<file path="config.mk">
export PLATFORM = ihp-sg13g2
export DESIGN_NAME = bk_pipelined_adder
export DESIGN_NICKNAME = d
export VERILOG_FILES = /design/src/rtl/bk_adder_pkg.sv /design/src/rtl/bk_prefix_level.sv /design/src/rtl/bk_pipelined_adder.sv
export SDC_FILE = /design/constraint.sdc
export NUM_CORES = 1
export LEC_CHECK = 0
export ABC_AREA = 1
export BUFFER_PORTS_ARGS = -buffer_cell sg13g2_buf_2
export CAP_MARGIN = 40
export CORE_ASPECT_RATIO = 2
export CORE_MARGIN = 22
export CORE_UTILIZATION = 49
export CTS_CLUSTER_DIAMETER = 50
export DETAILED_ROUTE_END_ITERATION = 10
export GPL_TIMING_DRIVEN = 0
export HOLD_SLACK_MARGIN = 0.12
export PLACE_DENSITY = 0.74
export SLEW_MARGIN = 15
export SYNTH_ARGS = -nofsm -noshare
export SYNTH_HDL_FRONTEND = slang
export SYNTH_SLANG_ARGS = --single-unit
</file>
<file path="constraint.sdc">
create_clock -name clk -period 1.7 [get_ports clk]
set_clock_uncertainty 0.15 [all_clocks]
set_input_delay 0.085 -clock clk [delete_from_list [all_inputs] [get_ports clk]]
set_output_delay 0.085 -clock clk [all_outputs]
set_load 0.05 [all_outputs]
</file>
<file path="src/rtl/bk_adder_pkg.sv">
`default_nettype none
// ============================================================================
// Module      : bk_adder_pkg
// Description : Shared constants and elaboration-time helpers for the
//               pipelined Brent-Kung adder. It provides the log2, prefix-level
//               count and pipeline-latency functions that size the network and
//               the stage registers.
// Revision    : 1.0 - initial release
// ============================================================================
package bk_adder_pkg;

   localparam int unsigned C_MIN_WIDTH  = 8;
   localparam int unsigned C_MAX_WIDTH  = 64;
   localparam int unsigned C_MAX_LEVELS = 11;   // 2*log2(C_MAX_WIDTH)-1

   // Ceiling log2, usable in constant expressions.
   function automatic int unsigned clog2(input int unsigned value);
      int unsigned r;
      r = 0;
      for (int i = 0; i < 32; i++) begin
         if ((32'd1 << i) < value) r = i + 1;
      end
      return r;
   endfunction

   // Number of prefix levels in a Brent-Kung tree: up-sweep plus down-sweep.
   function automatic int unsigned bk_levels(input int unsigned width);
      return 2 * clog2(width) - 1;
   endfunction

   // Input register plus one register cut per group of reg_every levels.
   function automatic int unsigned bk_latency(input int unsigned levels,
                                              input int unsigned reg_every);
      return 1 + (levels + reg_every - 1) / reg_every;
   endfunction

endpackage
`default_nettype wire

</file>
<file path="src/rtl/bk_prefix_level.sv">
`default_nettype none
// ============================================================================
// Module      : bk_prefix_level
// Description : One combinational row of a Brent-Kung prefix network.
//               Levels 1..log2(WIDTH) are up-sweep black cells combining
//               bit i with bit i-2^(LEVEL-1). Later levels are down-sweep gray
//               cells that fill the odd groups; P passes through unchanged.
// Ports       : g_in/p_in   - group generate/propagate entering this level
//               g_out/p_out - group generate/propagate leaving this level
// Revision    : 1.0 - initial release
// ============================================================================
module bk_prefix_level
   import bk_adder_pkg::*;
#(
   parameter int unsigned WIDTH = 32,
   parameter int unsigned LEVEL = 1
) (
   input  logic [WIDTH-1:0] g_in,
   input  logic [WIDTH-1:0] p_in,
   output logic [WIDTH-1:0] g_out,
   output logic [WIDTH-1:0] p_out
);

   localparam int unsigned C_LOG2 = clog2(WIDTH);
   localparam bit          C_UP   = (LEVEL <= C_LOG2);
   // Up-sweep distance doubles each level; down-sweep distance halves from
   // WIDTH/4 down to 1.
   localparam int unsigned C_SPAN = C_UP ? (2 ** (LEVEL - 1))
                                         : (2 ** (2 * C_LOG2 - 1 - LEVEL));

   for (genvar i = 0; i < WIDTH; i++) begin : g_bit
      if (C_UP && (((i + 1) % (2 * C_SPAN)) == 0)) begin : g_black
         assign g_out[i] = g_in[i] | (p_in[i] & g_in[i - C_SPAN]);
         assign p_out[i] = p_in[i] & p_in[i - C_SPAN];
      end else if (!C_UP && (((i + 1) % (2 * C_SPAN)) == C_SPAN)
                   && (i >= 2 * C_SPAN)) begin : g_gray
         assign g_out[i] = g_in[i] | (p_in[i] & g_in[i - C_SPAN]);
         assign p_out[i] = p_in[i];
      end else begin : g_pass
         assign g_out[i] = g_in[i];
         assign p_out[i] = p_in[i];
      end
   end

endmodule
`default_nettype wire

</file>
<file path="src/rtl/bk_pipelined_adder.sv">
`default_nettype none
// ============================================================================
// Module      : bk_pipelined_adder
// Description : Pipelined Brent-Kung adder/subtractor with a valid/ready
//               handshake. It has an input register, then a register cut after
//               every REG_EVERY prefix levels. The last cut is the output
//               register holding the sum, carry, overflow and tag.
// Ports       : clk, rst               - clock, synchronous active-high reset
//               in_valid/in_ready      - input handshake
//               in_a, in_b             - operands
//               in_cin                 - carry-in (add) / borrow-in (sub)
//               in_sub                 - 0: A+B+cin, 1: A-B-cin
//               in_tag                 - user tag carried with the operation
//               out_valid/out_ready    - output handshake
//               out_sum                - WIDTH-bit result
//               out_cout               - carry-out (add) / NOT-borrow (sub)
//               out_ovf                - two's-complement overflow
//               out_tag                - tag of this result
// Revision    : 1.0 - initial release
// ============================================================================
module bk_pipelined_adder
   import bk_adder_pkg::*;
#(
   parameter int unsigned WIDTH     = 32,
   parameter int unsigned REG_EVERY = 3,
   parameter int unsigned TAG_W     = 4
) (
   input  logic             clk,
   input  logic             rst,
   input  logic             in_valid,
   output logic             in_ready,
   input  logic [WIDTH-1:0] in_a,
   input  logic [WIDTH-1:0] in_b,
   input  logic             in_cin,
   input  logic             in_sub,
   input  logic [TAG_W-1:0] in_tag,
   output logic             out_valid,
   input  logic             out_ready,
   output logic [WIDTH-1:0] out_sum,
   output logic             out_cout,
   output logic             out_ovf,
   output logic [TAG_W-1:0] out_tag
);

   localparam int unsigned C_NLEV = bk_levels(WIDTH);
   // Register stages in front of the output register. Stage s holds the
   // {G,P} that enters prefix level s*REG_EVERY+1.
   localparam int unsigned C_NSTG = bk_latency(C_NLEV, REG_EVERY) - 1;

   // ---------------------------------------------------------------------
   // Handshake: the pipeline moves as a whole, so bubbles are not collapsed.
   // ---------------------------------------------------------------------
   logic w_adv;
   assign w_adv    = !out_valid | out_ready;
   assign in_ready = w_adv;

   // ---------------------------------------------------------------------
   // Pre-processing: invert B and the carry for subtract, then fold the
   // carry-in into bit 0's generate so the prefix tree needs no extra column.
   // ---------------------------------------------------------------------
   logic [WIDTH-1:0] w_b;
   logic [WIDTH-1:0] w_p;
   logic [WIDTH-1:0] w_g_raw;
   logic [WIDTH-1:0] w_g;
   logic             w_c0;

   assign w_b     = in_sub ? ~in_b : in_b;
   assign w_c0    = in_sub ? ~in_cin : in_cin;
   assign w_p     = in_a ^ w_b;
   assign w_g_raw = in_a & w_b;
   assign w_g     = {w_g_raw[WIDTH-1:1], w_g_raw[0] | (w_p[0] & w_c0)};

   // ---------------------------------------------------------------------
   // Stage registers
   // ---------------------------------------------------------------------
   logic [WIDTH-1:0] r_g   [C_NSTG];
   logic [WIDTH-1:0] r_p   [C_NSTG];
   logic [WIDTH-1:0] r_po  [C_NSTG];   // original bitwise propagate for sum
   logic             r_c0  [C_NSTG];
   logic [TAG_W-1:0] r_tag [C_NSTG];
   logic             r_vld [C_NSTG];

   // ---------------------------------------------------------------------
   // Prefix network: a level takes its input from a stage register when it
   // starts a new stage, and from the previous level otherwise.
   // ---------------------------------------------------------------------
   logic [WIDTH-1:0] w_lg_in [1:C_NLEV];
   logic [WIDTH-1:0] w_lp_in [1:C_NLEV];
   logic [WIDTH-1:0] w_lg    [1:C_NLEV];
   logic [WIDTH-1:0] w_lp    [1:C_NLEV];

   for (genvar n = 1; n <= C_NLEV; n++) begin : g_level
      if (((n - 1) % REG_EVERY) == 0) begin : g_cut
         assign w_lg_in[n] = r_g[(n - 1) / REG_EVERY];
         assign w_lp_in[n] = r_p[(n - 1) / REG_EVERY];
      end else begin : g_chain
         assign w_lg_in[n] = w_lg[n - 1];
         assign w_lp_in[n] = w_lp[n - 1];
      end

      bk_prefix_level #(
         .WIDTH (WIDTH),
         .LEVEL (n)
      ) u_level (
         .g_in  (w_lg_in[n]),
         .p_in  (w_lp_in[n]),
         .g_out (w_lg[n]),
         .p_out (w_lp[n])
      );
   end

   // ---------------------------------------------------------------------
   // Post-processing: G[0:i] is the carry out of bit i (carry-in already
   // folded in), so the carry into bit i is G[0:i-1].
   // ---------------------------------------------------------------------
   logic [WIDTH-1:0] w_carry;
   logic [WIDTH-1:0] w_sum;
   logic             w_cout;
   logic             w_ovf;

   assign w_carry = {w_lg[C_NLEV][WIDTH-2:0], r_c0[C_NSTG-1]};
   assign w_sum   = r_po[C_NSTG-1] ^ w_carry;
   assign w_cout  = w_lg[C_NLEV][WIDTH-1];
   assign w_ovf   = w_carry[WIDTH-1] ^ w_cout;

   // ---------------------------------------------------------------------
   // Sequential: every stage, valid bit included, moves only on w_adv.
   // ---------------------------------------------------------------------
   always_ff @(posedge clk) begin
      if (rst) begin
         for (int s = 0; s < C_NSTG; s++) begin
            r_vld[s] <= 1'b0;
            r_g[s]   <= '0;
            r_p[s]   <= '0;
            r_po[s]  <= '0;
            r_c0[s]  <= 1'b0;
            r_tag[s] <= '0;
         end
         out_valid <= 1'b0;
         out_sum   <= '0;
         out_cout  <= 1'b0;
         out_ovf   <= 1'b0;
         out_tag   <= '0;
      end else if (w_adv) begin
         r_vld[0] <= in_valid;
         r_g[0]   <= w_g;
         r_p[0]   <= w_p;
         r_po[0]  <= w_p;
         r_c0[0]  <= w_c0;
         r_tag[0] <= in_tag;
         for (int s = 1; s < C_NSTG; s++) begin
            r_vld[s] <= r_vld[s-1];
            r_g[s]   <= w_lg[s * REG_EVERY];
            r_p[s]   <= w_lp[s * REG_EVERY];
            r_po[s]  <= r_po[s-1];
            r_c0[s]  <= r_c0[s-1];
            r_tag[s] <= r_tag[s-1];
         end
         out_valid <= r_vld[C_NSTG-1];
         out_sum   <= w_sum;
         out_cout  <= w_cout;
         out_ovf   <= w_ovf;
         out_tag   <= r_tag[C_NSTG-1];
      end
   end

endmodule
`default_nettype wire

</file>
==> results of run 1 <==
-- final cells by class --
| class | count | area [um^2] |
|---|---|---|
| repair buffers | 262 | 3020 |
| flip-flops and latches | 272 | 13300 |
| multi-input cells | 737 | 6560 |
| tie cells | 272 | 1970 |
| plain buffers | 63 | 904 |
| clock buffers | 49 | 2220 |
| fillers | 2095 | 14900 |
| inverters | 171 | 938 |
-- state kept, by name, summed over array words and instances (netlist names) --
register   flops
out_valid      1
out_tag        4
r_vld          3
out_cout       1
r_po          32
r_g           96
out_ovf        1
r_c0           3
out_sum       32
r_tag         12
r_p           87
-- logic make-up (layout without fill, tap and decap cells) --
logic type,Yosys count,count (layout),synth area share [%]
compound gates,391,391,16.6
flops,272,272,61.3
simple gates,306,306,11.0
buf+inv,234,545,8.46
other cells,1,272,0.0334
xor+xnor,40,40,2.67
-- power breakdown --
| part | internal (W) | total [W] | switching, W |
|---|---|---|---|
| clock network | 0.00419 | 0.00616 | 0.00197 |
| registers | 0.00904 | 0.00914 | 0.000104 |
| logic | 0.000386 | 0.000969 | 0.000582 |
-- layout by cell type, fill, tap and decap left out, types with 46 or more instances in the layout --
cell,count
a21oi_1,72
nand2_1,223
o21ai_1,304
tiehi,272
nand3_1,46
dlygate4sd3_1,88
dfrbpq_1,272
inv_1,169
buf_16,49
buf_2,165
-- repair_timing --
action,in CTS,in global routing
setup endpoints to repair,146,149
pin swaps,0,1
endpoints found under the hold margin,85,0
gates resized for setup,28,16
setup buffers,1,0
hold buffers,90,0
-- per-layer routing --
layer | part of all wire (%) | up-vias
Metal5 | 0.22 | -
Metal4 | 10 | 10
Metal3 | 36 | 496
Metal2 | 53 | 4725
Metal1 | - | 5173
-- stage by stage --
stage / power, W / util (%)
3_5_place_dp: 0.0100 / 57.4
4_1_cts: 0.0162 / 66.0
3_3_place_gp: 0.00992 / 56.3
6_report: 0.0163 / 66.0
2_1_floorplan: 0.00966 / -
5_1_grt: 0.0166 / 66.0
-- worst max-delay path by stage --
stage                              to  slack [ns]
after floorplan              out_cout        0.31
after global placement    r_tag[0][0]        0.24
after detailed placement  r_po[0][45]       -0.57
after CTS                 r_po[0][51]       0.003
after global routing       r_p[0][81]     -0.0006
final                       r_p[0][3]       0.002
-- critical path, cell delays in order --
cell and delay (ns):
dlygate4sd3_1 0.35, buf_4 0.13, xor2_1 0.16, dlygate4sd3_1 0.44, o21ai_1 0.07, dlygate4sd3_1 0.39
o21ai_1 0.05
==> run_results.csv, run 1 <==
group,metric,value,unit
timing,hold_slack,0.136,ns
worst_setup_path,startpoint,"in_sub",
logic_synthesis,synth_warnings,1,
logic_synthesis,synth_ff_type,"dfrbpq_1",
timing,period_needed,1.70,ns
floorplanning,num_tap_cells,0,
global_route,gr-usage-metal3,14.3,%
floorplanning,rows,78,
detailed_routing,vias_per_cell,5.70,
logic_synthesis,yosysSeqAreaShare,61.3,%
clock_tree,cts_max_level,3,
floorplanning,io_pins,114,
clock_tree,cts_tree,"done",
finish,diodes,0,
clock_tree,clk_latency,0.27,ns
floorplanning,die_area,66000,um^2
timing,fin_setup_tns,0,ns
clock_tree,cts_root_buf,"buf_16",
logic_synthesis,netlist_top_cells_count,"304 x o21ai_1, 272 x dfrbpq_1, 223 x nand2_1",
timing,finalHoldViolCount,0,
floorplanning,core_area,43900,um^2
placed_design,placed_cells,1688,
detailed_routing,dr_wl_metal3,19900,um
worst_setup_path,critPathLaunchType,"primary input",
power_and_ir_drop,peakVddDrop,0.0110,V
global_route,antenna_found_initial,0,
run,maxCapViolCount,0,
detailed_routing,wl_metal4,5560,um
detailed_routing,dr.pass1.iters,5,
floorplanning,die_y,342,um
hold_path,hold_path_class,"reg -> reg",
global_route,grt_pass1_wl,78500,um
global_route,metal2_usage,30.7,%
timing,max_freq,589,MHz
logic_synthesis,synth_area_leaders,"dfrbpq_1 61%, o21ai_1 13%, nand2_1 7.4%",
detailed_routing,wire_per_inst,30.1,um
hold_path,min_to,"out_sum[1]",
logic_synthesis,synth_top_area_share,61.3,%
logic_synthesis,syn_avg_cell_area,17.5,um^2
finish,fin_nets,1896,
detailed_routing,ant_nets,0,
global_route,busiest_layer,"Metal2",
logic_synthesis,synth_seq_cells,272,
timing,worst_slew_pin_slew,0.345,ns
timing,report.final.slew_viol_count,0,
detailed_routing,wl,55000,um
placed_design,place_area,25200,um^2
hold_path,hold_depth,2,
hold_path,hp-start,"out_sum[1]",
logic_synthesis,synth_area_leader_cell,"dfrbpq_1",
detailed_routing,drt-metal2-wl,29400,um
global_route,grt_pass1_vias,10000,
timing,slew_headroom,86.2,%
power_and_ir_drop,power_density,562,nW/um^2
clock_tree,cts_buffers,43,
logic_synthesis,synthDistinctLibCells,29,
logic_synthesis,syn_inst,1244,
floorplanning,start_util,49.5,%
finish,final_layout_size_suffix_gt1_share,14.5,%
placed_design,finalWeightedCongestion,0.504,
clock_tree,clk_path_buf_depth,3,
global_route,grt-ovfl-total,0,
timing,setup_violations,0,
finish,fin_area,29000,um^2
finish,fin_cells,1826,
timing,drv_fanout,0,
worst_setup_path,reg2reg_to,"r_g[0][82]",
worst_setup_path,reg2reg_depth,10,
floorplanning,fp.dieW,193,um
global_route,use_metal4,1.24,%
outcome,status,"complete, no violations",
worst_setup_path,crit_required,1.68,ns
global_route,grt.total_usage,11.1,%
placed_design,dp_slack,-0.568,ns
timing,period_share,99.9,%
logic_synthesis,yosysMostFrequentCell,"o21ai_1",
worst_setup_path,path_max_fanout,6,
detailed_routing,vias,10400,
finish,area_growth,33.2,%
worst_setup_path,r2r-start,"out_valid",
worst_setup_path,reg2reg_slack,0.09,ns
power_and_ir_drop,p_leak,1140,nW
detailed_routing,drt_iter0_drc,764,
global_route,grt_max_degree,9,
timing,fin_ws,0.00161,ns
logic_synthesis,synth_area,21700,um^2
worst_setup_path,cp-end-kind,"flip-flop",
clock_tree,path_clk_slew,0.02,ns
detailed_routing,drc,0,
worst_setup_path,crit_type,"in -> reg",
clock_tree,cts_num_sinks,272,
placed_design,port_buffers,112,
placed_design,dp_hpwl,42600,um
worst_setup_path,worstPathArrival,1.67,ns
No activity file was read; power rests on OpenSTA's default activity.
==> run 2, diff against run 1 <==
--- a/config.mk
+++ b/config.mk
@@ -15,8 +15,9 @@
 export DETAILED_ROUTE_END_ITERATION = 10
 export GPL_TIMING_DRIVEN = 0
 export HOLD_SLACK_MARGIN = 0.12
-export PLACE_DENSITY = 0.74
+export PLACE_DENSITY = 0.72
 export SLEW_MARGIN = 15
 export SYNTH_ARGS = -nofsm -noshare
 export SYNTH_HDL_FRONTEND = slang
+export SYNTH_HIERARCHICAL = 1
 export SYNTH_SLANG_ARGS = --single-unit
==> run 2 against run 1 <==
Die area grew 32%. Via count rose by 24%. Clock-buffer cell count is the same. Wire length grew 8.1%. Area after synthesis is 40% higher. Critical path depth is 1 higher. Register-to-register slack better by 0.02 ns. Worst setup slack better by 0.11 ns. Utilization is 3.4 points lower. Largest power group unchanged.
==> run_results.csv, run 2 <==
group,metric,value,unit
placed_design,port_buffers,112,
placed_design,placed_cells,2522,
finish,final_layout_size_suffix_gt1_share,25.2,%
finish,final_cell_mix,"457 x buf_1, 330 x nand2_2, 302 x dfrbpq_1, 302 x tiehi, 268 x o21ai_1",
clock_tree,clk_latency,0.27,ns
finish,fin_nets,2760,
floorplanning,die_area,87100,um^2
floorplanning,fp.dieW,220,um
floorplanning,rows,92,
detailed_routing,dr.pass1.iters,5,
outcome,status,"complete, no violations",
clock_tree,cts_max_level,3,
power_and_ir_drop,peakVddDrop,0.0111,V
finish,fin_cells,2692,
finish,layout_commonest_cell,"buf_1",
finish,fill_cells,3154,
worst_setup_path,cpPeakStageDelay,0.26,ns
timing,period_share,93.5,%
logic_synthesis,syn_avg_cell_area,14.9,um^2
worst_setup_path,crit_required,1.69,ns
floorplanning,start_util,49.7,%
timing,setup_violations,0,
finish,diodes,0,
logic_synthesis,synth_warnings,16,
worst_setup_path,worstPathArrival,1.58,ns
timing,drv_fanout,0,
finish,max_flop_register,"r_g",
global_route,grt_pass1_vias,12700,
global_route,grt-ovfl-total,0,
timing,slew_headroom,86.2,%
hold_path,hold_path_class,"reg -> reg",
worst_setup_path,path_max_fanout,8,
finish,largest_reg_flops,96,
floorplanning,num_tap_cells,0,
worst_setup_path,cp-end-kind,"flip-flop",
floorplanning,io_pins,114,
timing,worst_slew_pin_slew,0.345,ns
finish,reg_top3,"r_g (96), r_p (85), r_po (64)",
placed_design,finalWeightedCongestion,0.511,
timing,max_freq,629,MHz
clock_tree,cts_root_buf,"buf_16",
clock_tree,cts_tree,"done",
timing,period_needed,1.59,ns
floorplanning,die_y,396,um
clock_tree,clk_path_buf_depth,3,
worst_setup_path,crit_type,"reg -> reg",
timing,fin_setup_tns,0,ns
global_route,grt.total_usage,9.29,%
power_and_ir_drop,p_leak,1700,nW
detailed_routing,wire_per_inst,22.1,um
global_route,antenna_found_initial,0,
detailed_routing,vias_per_cell,4.80,
placed_design,dp_hpwl,46800,um
worst_setup_path,critPathLaunchType,"flip-flop",
floorplanning,core_area,61100,um^2
worst_setup_path,worstPathCellList,"nand2b_2 -> nand2b_2 -> buf_8 -> buf_8 -> buf_1 -> buf_2 -> buf_1 -> o21ai_1",
worst_setup_path,slowest_stage,"buf_1",
detailed_routing,ant_nets,0,
detailed_routing,drc,0,
global_route,grt_max_degree,9,
clock_tree,path_clk_slew,0.02,ns
finish,area_growth,26.0,%
global_route,grt_pass1_wl,90700,um
detailed_routing,drt_iter0_drc,728,
logic_synthesis,syn_inst,2040,
detailed_routing,wl,59500,um
timing,report.final.slew_viol_count,0,
logic_synthesis,synth_area,30300,um^2
clock_tree,cts_buffers,48,
timing,finalHoldViolCount,0,
detailed_routing,vias,12900,
clock_tree,cts_num_sinks,302,
power_and_ir_drop,power_density,465,nW/um^2
run,maxCapViolCount,0,
==> run 2: worst max-delay path: cells and delay by family (launching register included) <==
| family | cells | cell delay [ns] |
|---|---|---|
| AOI/OAI and AO/OA | 1 | 0.10 |
| buffers and inverters | 5 | 0.87 |
| DFF | 1 | 0.20 |
| and+or+nand+nor | 2 | 0.14 |
==> run 2: power breakdown <==
part | internal [W] | switching [W]
sequential | 0.0100 | 0.000149
clock | 0.00421 | 0.00216
combinational | 0.000595 | 0.000667
==> run 2: layer usage <==
layer / vias to the layer above / wire length, um / track usage [%]
Metal1: 7056 / - / -
Metal2: 5549 / 36600 / 27.6
Metal3: 330 / 20000 / 11.2
Metal4: 0 / 2860 / 0.381
Metal5: - / 0 / 0
==> run 2: metrics by stage <==
step | power, W | cell area (um^2) | utilization [%] | setup WS (ns) | hold WS (ns)
floorplan | 0.0110 | 32500 | - | 0.366 | -0.0123
global placement | 0.0112 | 33500 | 54.9 | 0.541 | 0.0673
detailed placement | 0.0113 | 34100 | 55.8 | -0.698 | 0.0767
CTS | 0.0178 | 38200 | 62.6 | 0.000345 | 0.134
global route | 0.0183 | 38200 | 62.6 | -0.00150 | 0.147
finish | 0.0178 | 38200 | 62.6 | 0.111 | 0.131
==> run 2: worst paths after layout <==
| check | start | endpoint | slack, ns | cells past startpoint |
|---|---|---|---|---|
| hold / removal | out_sum[17] | out_sum[17] | 0.13 | 2 |
| setup / recovery | out_valid | r_g[0][59] | 0.11 | 8 |
| setup reg to reg | out_valid | r_g[0][59] | 0.11 | 8 |
| hold reg to reg | out_sum[17] | out_sum[17] | 0.13 | 2 |
==> run 2: cell type report <==
| cell class | instances | area (um^2) | share of cell area (%) |
|---|---|---|---|
| Buffer | 482 | 4650 | 12.2 |
| Clock buffer | 49 | 2220 | 5.81 |
| Clock inverter | 7 | 43.5 | 0.114 |
| Inverter | 281 | 1690 | 4.43 |
| Multi-Input combinational cell | 974 | 9200 | 24.1 |
| Sequential cell | 302 | 14800 | 38.7 |
| Tie cell | 302 | 2190 | 5.73 |
| Timing Repair Buffer | 295 | 3450 | 9.02 |
==> run 2: what timing repair did <==
action,in CTS,in global routing
endpoints found under the setup margin,159,120
setup buffers,0,2
resized for setup,21,5
hold endpoints to repair,80,0
cloned,0,0
hold buffers,113,0
